`config.mk`:
```
export PLATFORM = asap7
export DESIGN_NAME = piece_controller
export DESIGN_NICKNAME = d
export VERILOG_FILES = /design/src/rtl/piece_controller.sv
export SDC_FILE = /design/constraint.sdc
export NUM_CORES = 1
export LEC_CHECK = 0
export BUFFER_PORTS_ARGS = -buffer_cell BUFx2_ASAP7_75t_R
export CAP_MARGIN = 20
export CELL_PAD_IN_SITES_DETAIL_PLACEMENT = 0
export CELL_PAD_IN_SITES_GLOBAL_PLACEMENT = 1
export CORE_ASPECT_RATIO = 0.8
export CORE_MARGIN = 1
export CORE_UTILIZATION = 30
export CORNER = TC
export CTS_CLUSTER_SIZE = 10
export DETAILED_ROUTE_END_ITERATION = 6
export GPL_ROUTABILITY_DRIVEN = 0
export GPL_TIMING_DRIVEN = 1
export HOLD_SLACK_MARGIN = 5.0
export PLACE_DENSITY = 0.62
export SLEW_MARGIN = 15
export SYNTH_ARGS = -nofsm -noshare
export SYNTH_HDL_FRONTEND = slang
export SYNTH_SLANG_ARGS = --single-unit
```
`constraint.sdc`:
```
# times in ps, capacitances in fF
create_clock -name clk -period 420 [get_ports clk]
set_input_delay 21 -clock clk [delete_from_list [all_inputs] [get_ports clk]]
set_output_delay 21 -clock clk [all_outputs]
set_load 5 [all_outputs]
```
`src/rtl/piece_controller.sv`:
```
// Active-piece sequencer: spawns tetrominoes, probes candidate poses against the
// board's collision output, commits legal poses and strobes locks. Optional wall kick: WALL_KICK_EN.
module piece_controller #(
  parameter int          GRAVITY_TICKS = 25000000,
  parameter int          GRAV_W        = 25,
  parameter int          SPAWN_X       = 3,
  parameter logic [15:0] LFSR_SEED     = 16'hACE1
) (
  input  logic        clk,
  input  logic        rst,
  input  logic        start,
  input  logic        move_left,
  input  logic        move_right,
  input  logic        rotate,
  input  logic        soft_drop,
  input  logic        hard_drop,
  input  logic        collision,
  output logic [3:0]  piece_x,
  output logic [4:0]  piece_y,
  output logic [2:0]  piece_type,
  output logic [1:0]  piece_rotation,
  output logic        place_piece,
  output logic        game_over,
  output logic        playing,
  output logic [15:0] pieces_placed
);

  typedef enum logic [2:0] {
    S_IDLE, S_SPAWN, S_SPAWN_CHK, S_FALL, S_CHECK, S_LOCK, S_GAME_OVER
  } state_t;

  typedef enum logic [2:0] {
    OP_GRAV, OP_SOFT, OP_HARD, OP_ROT, OP_LEFT, OP_RIGHT
  } op_t;

  state_t              state_q, state_d;
  op_t                 op_q, op_d;
  logic [3:0]          px_q, px_d, cx_q, cx_d;
  logic [4:0]          py_q, py_d, cy_q, cy_d;
  logic [1:0]          prot_q, prot_d, crot_q, crot_d;
  logic [2:0]          ptype_q, ptype_d;
  logic [15:0]         lfsr_q, lfsr_d;
  logic [15:0]         placed_q, placed_d;
  logic [GRAV_W-1:0]   grav_cnt_q, grav_cnt_d;
  logic                pending_q, pending_d;
  logic                pend_set, pend_clr;
  logic [2:0]          spawn_type;
`ifdef WALL_KICK_EN
  // 0: plain rotate probed, 1: x-1 retry probed, 2: x+1 retry probed
  logic [1:0]          kick_q, kick_d;
`endif

  assign spawn_type = (lfsr_q[2:0] == 3'd7) ? 3'd0 : lfsr_q[2:0];

  // State register
  always_ff @(posedge clk) begin
    // NOTE: every flop uses non-blocking assignment so all registers update from
    // the same pre-edge values, independent of statement order.
    if (rst) begin
      state_q    <= S_IDLE;
      op_q       <= OP_GRAV;
      px_q       <= '0;
      py_q       <= '0;
      prot_q     <= '0;
      ptype_q    <= '0;
      cx_q       <= '0;
      cy_q       <= '0;
      crot_q     <= '0;
      lfsr_q     <= LFSR_SEED;
      placed_q   <= '0;
      grav_cnt_q <= '0;
      pending_q  <= 1'b0;
`ifdef WALL_KICK_EN
      kick_q     <= '0;
`endif
    end else begin
      state_q    <= state_d;
      op_q       <= op_d;
      px_q       <= px_d;
      py_q       <= py_d;
      prot_q     <= prot_d;
      ptype_q    <= ptype_d;
      cx_q       <= cx_d;
      cy_q       <= cy_d;
      crot_q     <= crot_d;
      lfsr_q     <= lfsr_d;
      placed_q   <= placed_d;
      grav_cnt_q <= grav_cnt_d;
      pending_q  <= pending_d;
`ifdef WALL_KICK_EN
      kick_q     <= kick_d;
`endif
    end
  end

  // Next-state and datapath
  always_comb begin
    // NOTE: every signal assigned here gets a default first, so no path leaves
    // a value unassigned and no latch is inferred.
    state_d    = state_q;
    op_d       = op_q;
    px_d       = px_q;
    py_d       = py_q;
    prot_d     = prot_q;
    ptype_d    = ptype_q;
    cx_d       = cx_q;
    cy_d       = cy_q;
    crot_d     = crot_q;
    placed_d   = placed_q;
    grav_cnt_d = grav_cnt_q;
    pend_set   = 1'b0;
    pend_clr   = 1'b0;
    lfsr_d     = {lfsr_q[14:0], lfsr_q[15] ^ lfsr_q[13] ^ lfsr_q[12] ^ lfsr_q[10]};
`ifdef WALL_KICK_EN
    kick_d     = kick_q;
`endif

    if (state_q == S_FALL || state_q == S_CHECK) begin
      if (grav_cnt_q == GRAV_W'(GRAVITY_TICKS - 1)) begin
        grav_cnt_d = '0;
        pend_set   = 1'b1;
      end else begin
        grav_cnt_d = grav_cnt_q + GRAV_W'(1);
      end
    end

    case (state_q)
      S_IDLE: begin
        if (start) begin
          placed_d = '0;
          state_d  = S_SPAWN;
        end
      end
      S_SPAWN: begin
        px_d    = 4'(SPAWN_X);
        py_d    = '0;
        prot_d  = '0;
        ptype_d = spawn_type;
        state_d = S_SPAWN_CHK;
      end
      S_SPAWN_CHK: begin
        if (collision) begin
          state_d = S_GAME_OVER;
        end else begin
          cx_d       = px_q;
          cy_d       = py_q;
          crot_d     = prot_q;
          grav_cnt_d = '0;
          state_d    = S_FALL;
        end
      end
      S_FALL: begin
        if (hard_drop) begin
          py_d = cy_q + 5'd1; op_d = OP_HARD; state_d = S_CHECK;
        end else if (rotate) begin
          prot_d = crot_q + 2'd1; op_d = OP_ROT; state_d = S_CHECK;
`ifdef WALL_KICK_EN
          kick_d = '0;
`endif
        end else if (move_left) begin
          // Left at column 0 is consumed without a probe
          if (cx_q != '0) begin
            px_d = cx_q - 4'd1; op_d = OP_LEFT; state_d = S_CHECK;
          end
        end else if (move_right) begin
          px_d = cx_q + 4'd1; op_d = OP_RIGHT; state_d = S_CHECK;
        end else if (soft_drop) begin
          py_d = cy_q + 5'd1; op_d = OP_SOFT; state_d = S_CHECK;
        end else if (pending_q) begin
          py_d = cy_q + 5'd1; op_d = OP_GRAV; state_d = S_CHECK; pend_clr = 1'b1;
        end
      end
      S_CHECK: begin
        if (!collision) begin
          cx_d   = px_q;
          cy_d   = py_q;
          crot_d = prot_q;
          if (op_q == OP_HARD) py_d = py_q + 5'd1;
          else                 state_d = S_FALL;
        end else begin
          px_d   = cx_q;
          py_d   = cy_q;
          prot_d = crot_q;
          case (op_q)
            OP_GRAV, OP_SOFT, OP_HARD: state_d = S_LOCK;
`ifdef WALL_KICK_EN
            OP_ROT: begin
              if (kick_q == 2'd0 && cx_q != '0) begin
                px_d = cx_q - 4'd1; prot_d = prot_q; kick_d = 2'd1;
              end else if (kick_q != 2'd2) begin
                px_d = cx_q + 4'd1; prot_d = prot_q; kick_d = 2'd2;
              end else begin
                state_d = S_FALL;
              end
            end
`endif
            default: state_d = S_FALL;
          endcase
        end
      end
      S_LOCK: begin
        px_d     = cx_q;
        py_d     = cy_q;
        prot_d   = crot_q;
        placed_d = placed_q + 16'd1;
        pend_clr = 1'b1;
        state_d  = S_SPAWN;
      end
      S_GAME_OVER: begin
        if (start) begin
          cx_d     = '0;
          cy_d     = '0;
          crot_d   = '0;
          placed_d = '0;
          state_d  = S_SPAWN;
        end
      end
      default: state_d = S_IDLE;
    endcase

    pending_d = pending_q;
    if (pend_clr) pending_d = 1'b0;
    if (pend_set) pending_d = 1'b1;
  end

  // Outputs
  always_comb begin
    piece_x        = px_q;
    piece_y        = py_q;
    piece_type     = ptype_q;
    piece_rotation = prot_q;
    pieces_placed  = placed_q;
    place_piece    = (state_q == S_LOCK);
    game_over      = (state_q == S_GAME_OVER);
    playing        = (state_q != S_IDLE) && (state_q != S_GAME_OVER);
  end

endmodule

```
Yosys cells after proc, flatten, opt, wreduce, memory -nomap -nowiden:

Index checks and enable logic that the tools add are counted.

* bits in writable memories: 0
* logic and storage cells: 137
* bits in latches: 0
* output and inout bits: 33
* ROM bits: 0
* flip-flop bits (word level): 89
* memories kept: 0
* input bits: 9

* reductions and logical operators: 22
* multiply operators: 0
* bitwise logic cells: 3
* equal/unequal tests: 28
* shift operators: 0
* divide/modulo/power cells: 0
* magnitude comparators: 0
* add/sub/neg operators: 7
* mux-type cells: 64

Operator list (count)
* two-way mux 25 bit: 4
* two-way mux 3 bit: 19
* two-way mux 5 bit: 10
* one-hot mux 16 bit (2 select lines): 1
* two-way mux 4 bit: 7
* adder 25 x 1 -> 25 bit (second input constant): 1
* == test 25 bit (second input constant): 1
* one-hot mux 5 bit (4 select lines): 1
* != test 3 bit (second input constant): 6
* one-hot mux 3 bit (6 select lines): 1
* adder 16 x 1 -> 16 bit (second input constant): 1
* two-way mux 16 bit: 1
* one-hot mux 4 bit (4 select lines): 1
* == test 3 bit (second input constant): 4
* adder 5 x 1 -> 5 bit (second input constant): 2
* two-way mux 1 bit: 10
* != test 2 bit (second input constant): 5
* one-hot mux 5 bit (2 select lines): 1
* == test 3 x 2 -> 1 bit (second input constant): 3
* AND reduction 3 bit: 3
* two-way mux 2 bit: 4
* one-hot mux 2 bit (4 select lines): 1
* one-hot mux 4 bit (2 select lines): 1
* nonzero test 4 bit: 2
* 25 further kinds: 34

Logic depth before layout (Yosys ltp):

Gate-level depths: netlist of the first run.

* depth after elaboration: 9
* gate-level depth with buffers: 8

Worst setup path before layout of the first run:

OpenSTA, ideal clock, no wires.

* kind: register to register
* from: register placed_q[0], in the netlist pieces_placed[0]
* to: register placed_q[11], in the netlist pieces_placed[11]
* path slack: 121.6 ps
* library setup time: 20.1 ps
* required time: 399.9 ps
* data arrival time: 278.3 ps
* cell stages (with the launch flop): 7
* cell sequence: DFFHQNx1 -> OR4x1 -> OR5x1 -> BUFx3 -> OR5x1 -> NAND2x1 -> AND3x2

* cells in the longest elaborated chain, start to end: 2

Ends and longest elaborated chain
* start, declared: line 43 `logic [15:0] placed_q, placed_d;`
* start signal, assigned: line 87 `placed_q <= placed_d;`
* adder 16 x 1 -> 16 bit: line 205 `placed_d = placed_q + 16'd1;`
* one-hot mux 16 bit (2 select lines): line 127 `case (state_q)`

No other way between the ends.
A chain may end at the register's enable or synchronous reset.

Final worst setup path of the first run:

* from: register state_q[1]
* to: output port place_piece

* cells in the longest elaborated chain, start to end: 1

Ends and longest elaborated chain
* start, declared: line 36 `state_t state_q, state_d;`
* start signal, assigned: line 77 `state_q <= state_d;`
* == test 3 bit: line 233 `place_piece = (state_q == S_LOCK);`
* end, declared: line 22 `output logic place_piece,`

No other way between the ends.

==> results of run 1 <==
## metal layers
layer,wire length [um],vias to the layer above
M6,0,0
M1,-,2008
M7,0,-
M4,91,31
M3,675,183
M5,29,0
M2,668,2848
## flip-flops by register name (all words and copies together) (netlist names)
register and count:
state_q 3, grav_cnt_q 25, piece_type 3, op_q 3, cx_q 4, piece_y 5, lfsr_q 16, pending_q 1
piece_rotation 2, crot_q 2, cy_q 5, pieces_placed 16, piece_x 4
## layout make-up
type	count	area (um2)
multi-input cells	376	39.2
fillers	1074	154
inverters	63	2.77
well taps	100	2.92
flip-flops and latches	89	26.0
repair buffers	51	3.82
clock buffers	13	1.75
clock inverters	3	0.525
## logic make-up after synthesis
kind of cell / after synthesis
xor gates and xnor gates: 15
buffers and inverters: 100
and+or+nand+nor: 217
adders and majority gates: 1
DFF: 89
AOI/OAI and AO/OA: 143
## worst register-to-register path, stage by stage, from the launching register on
cell      delay [ps]
DFFHQNx1          88
INVx1             45
OR3x1             56
INVx1             61
AO21x1            31
AO221x1           24
OA211x2           25
## stage by stage
| stage | cells | utilization (%) | cell area (um2) | setup WS, ps |
|---|---|---|---|---|
| global route | 695 | 33.3 | 76.9 | 16.2 |
| floorplan | 565 | - | 70.8 | 122 |
| global placement | 676 | 32.2 | 74.4 | 85.5 |
| CTS | 695 | 33.3 | 76.9 | 34.1 |
| finish | 695 | 33.3 | 76.9 | 34.1 |
| detailed placement | 676 | 32.2 | 74.4 | 79.0 |
## power by group through the flow
stage          logic, mW  registers (mW)  clock network, mW
4_1_cts            0.330           0.342              0.179
6_report           0.329           0.342              0.176
3_3_place_gp       0.329           0.353                  0
2_1_floorplan      0.301           0.336                  0
3_5_place_dp       0.329           0.353                  0
5_1_grt            0.344           0.345              0.188
## worst paths after layout
check	slack (ps)	start	cells past startpoint	to
setup / recovery	34	state_q[1]$_SDFFE_PP0P_	4	place_piece
hold / removal	13	move_right	3	op_q[2]$_SDFFE_PP0P_
setup reg to reg	77	state_q[1]$_SDFFE_PP0P_	6	piece_y[1]$_SDFFE_PP0P_
hold reg to reg	42	lfsr_q[6]$_SDFF_PP1_	1	lfsr_q[7]$_SDFF_PP1_
## layout by cell type, fill, tap and decap left out, types with 14 or more instances in the layout
cell,instances
DFFHQNx1,89
INVx1,62
OR3x1,47
BUFx2,45
NAND2x1,40
NOR2x1,31
OA211x2,28
AO21x1,27
AND3x1,26
AND2x2,25
OAI21x1,22
OA21x2,20
AOI21x1,14
OR2x2,14
==> reports/metrics.yaml, run 1 <==
worst_slew_pin_slew_ps: 144
syn_inst: 565
core-area_um2: 231
switching_share_pct: 38.4
cts-htree-levels: 3
layout-drive-gt1-share_pct: 29.6
rsz0062_at_grt: "no"
hp-class: "in2reg"
dieArea_um2: 302
grt_pass1_vias: 4687
p_per_area_nw_per_um2: 11000
netlist_top_cells_area: "DFFHQNx1 37%, OR3x1 5.8%, NAND2x1 4.9%, OA211x2 4.6%, INVx1 3.8%"
cpMaxStageDelayCell: "DFFHQNx1"
synth_nets: 575
yosys.area.top_type_share_pct: 36.6
synthXorXnorAreaFrac_pct: 3.42
pwr-share-clk_pct: 20.8
start_kind: "register"
busiest_layer: "M2"
maxCapViolCount: 0
die_h_um: 15.7
fin_crit_sh_pct: 91.9
yosysMostFrequentCell: "DFFHQNx1"
hold_slack_ps: 12.9
grt_util_m4_pct: 2.11
cts_setup_buffers: 0
drt_wl_total_um: 1470
relSlewSlack_pct: 54.9
avgSynthCellArea_um2: 0.125
synth-compound-area-share_pct: 23.6
finClkSkew_ps: 4.85
synthArstFlopShare_pct: 0
min_period_ps: 386
drc: 0
crit_required_ps: 399
power_mw: 0.847
path_buf_inv: 3
ir_drop_uv: 2380
crit_family: "buffers and inverters"
ant_nets: 0
pin_count: 42
cpPeakStageDelay_ps: 88
ys_types: 38
drt_first_pass_iters: 3
grtUsagem2_pct: 14.8
start_util_pct: 30.6
synth-simple-area-share_pct: 28.0
synth_comb_area_leader: "simple AND/OR/NAND/NOR gates"
final_nets: 600
final-max-slew-violation-count: 0
cp_data_arrival_time_ps: 365
status: "complete, no violations"
power_switching_mw: 0.325
pwr-share-seq_pct: 40.4
criticalPathCategory: "reg2out"
worst_path_most_repeated_cell: "INVx1"
p_int_mw: 0.522
fmax_mhz: 2590
tritoncts: "done"
dpl.hpwl_um: 1050
hold_violations: 0
comb_power_share_pct: 38.8
grtUsagem3_pct: 11.1
hold_buffers: 3
wire_per_inst_um: 2.11
p_leak_nw: 67.0
crit_path_end_kind: "output port"
path_clk_slew_ps: 29
synth_top_cell_by_area: "DFFHQNx1"
dr.first_iter.drc_count: 155
synth_flop_cell: "DFFHQNx1"
ys_seq_area_share_pct: 36.6
finalSetupTns_ps: 0
setup_violations: 0
grt-ovfl-total: 0
postCtsResizedCells: 0
cp_cell_sequence: "INVx1 > OR3x1 > INVx1 > BUFx2"
route.vias.total: 5070
yosysWarnings: 1
grt.total_usage_pct: 6.00
root_buffer: "BUFx4"
ys_ff_latch: 89
cts.sinks: 89
synthTopCellsByCount: "89 x DFFHQNx1, 62 x INVx1, 47 x OR3x1"
dieWidth_um: 19.2
rows: 50
synth_fa_ha_area_share_pct: 0.288
critPathMaxFanout: 11
grt_first_pass_wirelength_um: 2330
clock_latency_ps: 67
io_buffers: 41
grt_max_degree: 29
drt-vias-per-instance: 7.29
area.growth.synth_to_final_pct: 8.58
numCtsBuffers: 9
antenna_cells: 0
cts_buffer_depth: 2
syn-cell-area_um2: 70.8
Power figures use the tool's default switching activity.
==> run 2: changes to the inputs <==
Settings changed: CTS_CLUSTER_DIAMETER set to 25, PLACE_DENSITY 0.62 to unset, PLACE_DENSITY_LB_ADDON set to 0.1.
==> run 2 against run 1 <==
Net effect: maximum frequency rose by 3.4%; die area stayed put; worst setup slack improved by 13 ps; critical path type unchanged.
==> reports/metrics.yaml, run 2 (same netlist as run 1, synthesis figures left out) <==
maxCapViolCount: 0  # unchanged
final_common_cell: "DFFHQNx1"  # unchanged
hold_violations: 0  # unchanged
pin_count: 42  # unchanged
ir_drop_uv: 2970  # was 2380 uV
clock_latency_ps: 68  # was 67 ps
ant_nets: 0  # unchanged
grt.total_usage_pct: 6.37  # was 6.00%
p_per_area_nw_per_um2: 10900  # was 11000 nW/um2
finalSetupTns_ps: 0  # unchanged
drt-vias-per-instance: 7.11  # was 7.29
p_leak_nw: 67.0  # about the same
criticalPathCategory: "reg2out"  # unchanged
cts-htree-levels: 3  # unchanged
setup_violations: 0  # unchanged
largest_reg_flops: 25  # unchanged
worstHoldEndpoint: "pieces_placed[6]$_SDFFE_PP0P_"  # was op_q[2]$_SDFFE_PP0P_
layout-drive-gt1-share_pct: 29.7  # was 29.6%
root_buffer: "BUFx4"  # unchanged
grt_first_pass_wirelength_um: 2430  # was 2330 um
worstHoldPathCells: 4  # was 3
fin_crit_sh_pct: 88.8  # was 91.9%
dr.first_iter.drc_count: 122  # was 155
relSlewSlack_pct: 53.7  # was 54.9%
cp_data_arrival_time_ps: 352  # was 365 ps
hold_slack_ps: 12.1  # was 12.9 ps
drt_first_pass_iters: 4  # was 3
io_buffers: 41  # unchanged
route.vias.total: 4949  # was 5070
layout.cells.non_filler: 696  # was 695
grt_pass1_vias: 4667  # was 4687
antenna_cells: 0  # unchanged
timing.rr.end: "grav_cnt_q[24]$_SDFF_PP0_"  # was piece_y[1]$_SDFFE_PP0P_
place_ws_ps: 86.6  # was 79.0 ps
die_h_um: 15.7  # unchanged
path_clk_slew_ps: 32  # was 29 ps
finClkSkew_ps: 5.36  # was 4.85 ps
route.m4.wl_um: 96  # was 91 um
drc: 0  # unchanged
start_kind: "register"  # unchanged
cts_setup_buffers: 0  # unchanged
drt_wl_total_um: 1530  # was 1470 um
largest_register: "grav_cnt_q"  # unchanged
dpl.cell_count: 677  # was 676
final_nets: 601  # was 600
crit_path_end_kind: "output port"  # unchanged
crit_required_ps: 399  # about the same
grt_max_degree: 39  # was 29
dpl.hpwl_um: 1080  # was 1050 um
numCtsBuffers: 9  # unchanged
cts.sinks: 89  # unchanged
start_util_pct: 30.6  # unchanged
place_area_um2: 74.6  # was 74.4 um2
fmax_mhz: 2680  # was 2590 MHz
min-delay-start: "rst"  # was move_right
area.growth.synth_to_final_pct: 9.22  # was 8.58%
min_period_ps: 373  # was 386 ps
wirelength_m2_um: 734  # was 668 um
critPathMaxFanout: 11  # unchanged
cts_buffer_depth: 2  # unchanged
dieArea_um2: 302  # unchanged
status: "complete, no violations"  # unchanged
core-area_um2: 231  # unchanged
worst_slew_pin_slew_ps: 148  # was 144 ps
hp-class: "in2reg"  # unchanged
dr_wl_m3_um: 676  # was 675 um
final_area_um2: 77.4  # was 76.9 um2
grt-ovfl-total: 0  # unchanged
final-max-slew-violation-count: 0  # unchanged
rsz0062_at_grt: "no"  # unchanged
r2r_cells: 4  # was 6
wire_per_inst_um: 2.20  # was 2.11 um
rrSetupSlack_ps: 88  # was 77 ps
dieWidth_um: 19.2  # unchanged
reg2reg_from: "state_q[2]$_SDFFE_PP0P_"  # was state_q[1]$_SDFFE_PP0P_
rows: 50  # unchanged
setup_slack_ps: 47.0  # was 34.1 ps
final.fill_count: 1113  # was 1074
mostFrequentLayoutCells: "89 x DFFHQNx1, 62 x INVx1, 47 x OR3x1"  # unchanged
tritoncts: "done"  # unchanged
-- run 2: cell count changes in the layout (fill, tap and decap cells not counted) --
cell / before / now
INVx5: 2 / 0
CKINVDCx5p33: 1 / 3
BUFx10: 1 / 0
INVx3: 0 / 2
BUFx6f: 0 / 1
BUFx2: 45 / 44
-- run 2: cell type report --
| type | instances | area, um2 | area share, % |
|---|---|---|---|
| clock buffers | 11 | 1.47 | 1.90 |
| inverters | 63 | 2.77 | 3.58 |
| clock inverters | 5 | 1.11 | 1.43 |
| repair buffers | 52 | 3.97 | 5.13 |
| flip-flops and latches | 89 | 26.0 | 33.5 |
| well taps | 100 | 2.92 | 3.77 |
| multi-input cells | 376 | 39.2 | 50.6 |
-- run 2: worst max-delay path: stages (launching register included) --
cell and delay (ps):
DFFHQNx1 80, INVx1 40, OR3x1 56, INVx1 61
BUFx2 46
-- run 2: repair_timing --
action                                 CTS  global route
hold buffers                             2             1
resized for setup                        0             0
endpoints found under the hold margin    6             1
setup endpoints to repair                0             0
-- run 2: how the worst max path moves through the flow --
| stage | end | from | depth (start not counted) |
|---|---|---|---|
| final | place_piece | state_q[1]$_SDFFE_PP0P_ | 4 |
| after global routing | place_piece | state_q[1]$_SDFFE_PP0P_ | 4 |
| after CTS | place_piece | state_q[1]$_SDFFE_PP0P_ | 4 |
| after detailed placement | grav_cnt_q[24]$_SDFF_PP0_ | state_q[2]$_SDFFE_PP0P_ | 4 |
| after global placement | grav_cnt_q[24]$_SDFF_PP0_ | state_q[2]$_SDFFE_PP0P_ | 4 |
| after floorplan | pieces_placed[11]$_SDFFE_PP0P_ | pieces_placed[0]$_SDFFE_PP0P_ | 6 |
-- run 2: power by group --
group / leakage (nW) / switching, mW / total (mW) / internal (mW)
Sequential: 19.7 / 0.0422 / 0.342 / 0.300
Combinational: 44.8 / 0.191 / 0.331 / 0.140
Clock: 2.51 / 0.0981 / 0.172 / 0.0740
-- run 2: routing by layer --
layer | global-route usage (%) | part of all wire (%)
M2 | 15.9 | 48
M3 | 11.7 | 44
M4 | 2.41 | 6.3
M5 | 1.13 | 1.4
M6 | 0 | 0
M7 | 0 | 0
-- run 2: through the flow --
stage | util (%) | power (mW)
2_1_floorplan | - | 0.637
3_3_place_gp | 32.3 | 0.687
3_5_place_dp | 32.3 | 0.686
4_1_cts | 33.4 | 0.854
5_1_grt | 33.5 | 0.881
6_report | 33.5 | 0.845
==> run 3: changes to the inputs <==
Settings changed: CELL_PAD_IN_SITES_DETAIL_PLACEMENT 0 to 1, CELL_PAD_IN_SITES_GLOBAL_PLACEMENT 1 to 2.
==> run 3 against run 2 <==
Net effect: sequential share of layout area is 0.26 points higher; worst setup slack worse by 9.8 ps; cell area is 0.77% lower; sequential cell count stayed put; critical path type unchanged; critical endpoint unchanged.
==> reports/metrics.yaml, run 3 (same netlist as run 1, synthesis figures left out) <==
die_h_um: 15.7  # unchanged
root_buffer: "BUFx4"  # unchanged
postCtsResizedCells: 0  # unchanged
drc: 0  # unchanged
core-area_um2: 231  # unchanged
drt_wl_total_um: 1630  # was 1530 um
fin_crit_sh_pct: 91.2  # was 88.8%
dieArea_um2: 302  # unchanged
grt_first_pass_wirelength_um: 2550  # was 2430 um
hold_slack_ps: 13.8  # was 12.1 ps
worst_slew_pin_slew_ps: 147  # was 148 ps
pin_count: 42  # unchanged
dpl.hpwl_um: 1140  # was 1080 um
final.fill_count: 1347  # was 1113
setup_slack_ps: 37.1  # was 47.0 ps
p_leak_nw: 66.4  # was 67.0 nW
rows: 50  # unchanged
crit_required_ps: 399  # about the same
crit_path_end_kind: "output port"  # unchanged
dieWidth_um: 19.2  # unchanged
p_per_area_nw_per_um2: 10700  # was 10900 nW/um2
largest_reg_flops: 25  # unchanged
critPathMaxFanout: 11  # unchanged
grt_max_degree: 29  # was 39
grt.total_usage_pct: 6.71  # was 6.37%
largest_register: "grav_cnt_q"  # unchanged
hold_violations: 0  # unchanged
final_nets: 601  # unchanged
start_util_pct: 30.6  # unchanged
maxCapViolCount: 0  # unchanged
relSlewSlack_pct: 54.1  # was 53.7%
finalSetupTns_ps: 0  # unchanged
grt_pass1_vias: 4856  # was 4667
mostFrequentLayoutCells: "89 x DFFHQNx1, 62 x INVx1, 47 x OR3x1"  # unchanged
cts.sinks: 89  # unchanged
route.vias.total: 5057  # was 4949
layout-drive-gt1-share_pct: 29.7  # unchanged
power_mw: 0.825  # was 0.845 mW
cts_buffer_depth: 2  # unchanged
drt_first_pass_iters: 4  # unchanged
setup_violations: 0  # unchanged
status: "complete, no violations"  # unchanged
final-max-slew-violation-count: 0  # unchanged
antenna_cells: 0  # unchanged
tritoncts: "done"  # unchanged
cp_data_arrival_time_ps: 362  # was 352 ps
final_common_cell: "DFFHQNx1"  # unchanged
start_kind: "register"  # unchanged
drt-vias-per-instance: 7.27  # was 7.11
criticalPathCategory: "reg2out"  # unchanged
io_buffers: 41  # unchanged
worstHoldPathCells: 3  # was 4
area.growth.synth_to_final_pct: 8.38  # was 9.22%
cts_setup_buffers: 0  # unchanged
ant_nets: 0  # unchanged
clock_latency_ps: 69  # was 68 ps
ir_drop_uv: 2270  # was 2970 uV
r2r_cells: 7  # was 4
hp-class: "in2reg"  # unchanged
path_clk_slew_ps: 30  # was 32 ps
grt-ovfl-total: 0  # unchanged
place_ws_ps: 82.0  # was 86.6 ps
finClkSkew_ps: 5.80  # was 5.36 ps
rsz0062_at_grt: "no"  # unchanged
numCtsBuffers: 9  # unchanged
wire_per_inst_um: 2.34  # was 2.20 um
dr.first_iter.drc_count: 113  # was 122
min_period_ps: 383  # was 373 ps
cts-htree-levels: 3  # unchanged
fmax_mhz: 2610  # was 2680 MHz
run 3: area by class of cell:
| class | count | area, um2 | share of cell area, % |
|---|---|---|---|
| inverters | 63 | 2.77 | 3.61 |
| clock inverters | 6 | 1.05 | 1.37 |
| well taps | 100 | 2.92 | 3.80 |
| flip-flops and latches | 89 | 26.0 | 33.8 |
| repair buffers | 52 | 3.91 | 5.09 |
| multi-input cells | 376 | 39.2 | 51.0 |
| clock buffers | 10 | 0.991 | 1.29 |
run 3: path summary, 6_finish.rpt:
check / to / slack [ps] / from
max: place_piece / 37 / state_q[1]$_SDFFE_PP0P_
min: op_q[0]$_SDFFE_PP0P_ / 14 / rotate
min reg2reg: lfsr_q[6]$_SDFF_PP1_ / 42 / lfsr_q[5]$_SDFF_PP1_
max reg2reg: pieces_placed[13]$_SDFFE_PP0P_ / 80 / state_q[1]$_SDFFE_PP0P_
run 3: per-layer routing:
metal	up-vias	GRT usage, %	wire length, um
M1	2011	-	-
M2	2841	16.8	777
M3	173	12.3	725
M4	32	1.93	91
M5	0	1.72	33
M6	0	0	0
M7	-	0	0
run 3: per-stage QoR:
step,instance area (um2),utilization (%),instances
final,76.8,33.2,696
after global routing,76.8,33.2,696
after CTS,76.7,33.2,695
after detailed placement,74.5,32.2,677
after global placement,74.5,32.2,677
after floorplan,70.8,-,565
run 3: worst max-delay path: stages (launching register included):
cell and delay [ps]:
DFFHQNx1 78, BUFx3 39, INVx1 30, OR3x1 38, INVx1 54, BUFx2 48
run 3: repair_timing:
item	4_1_cts	5_1_grt
setup endpoints to repair	0	0
hold endpoints to repair	4	1
hold buffers	2	1
run 3: report_power, final:
group	internal [mW]	switching (mW)
clock network	0.0507	0.0994
registers	0.300	0.0420
logic	0.139	0.194
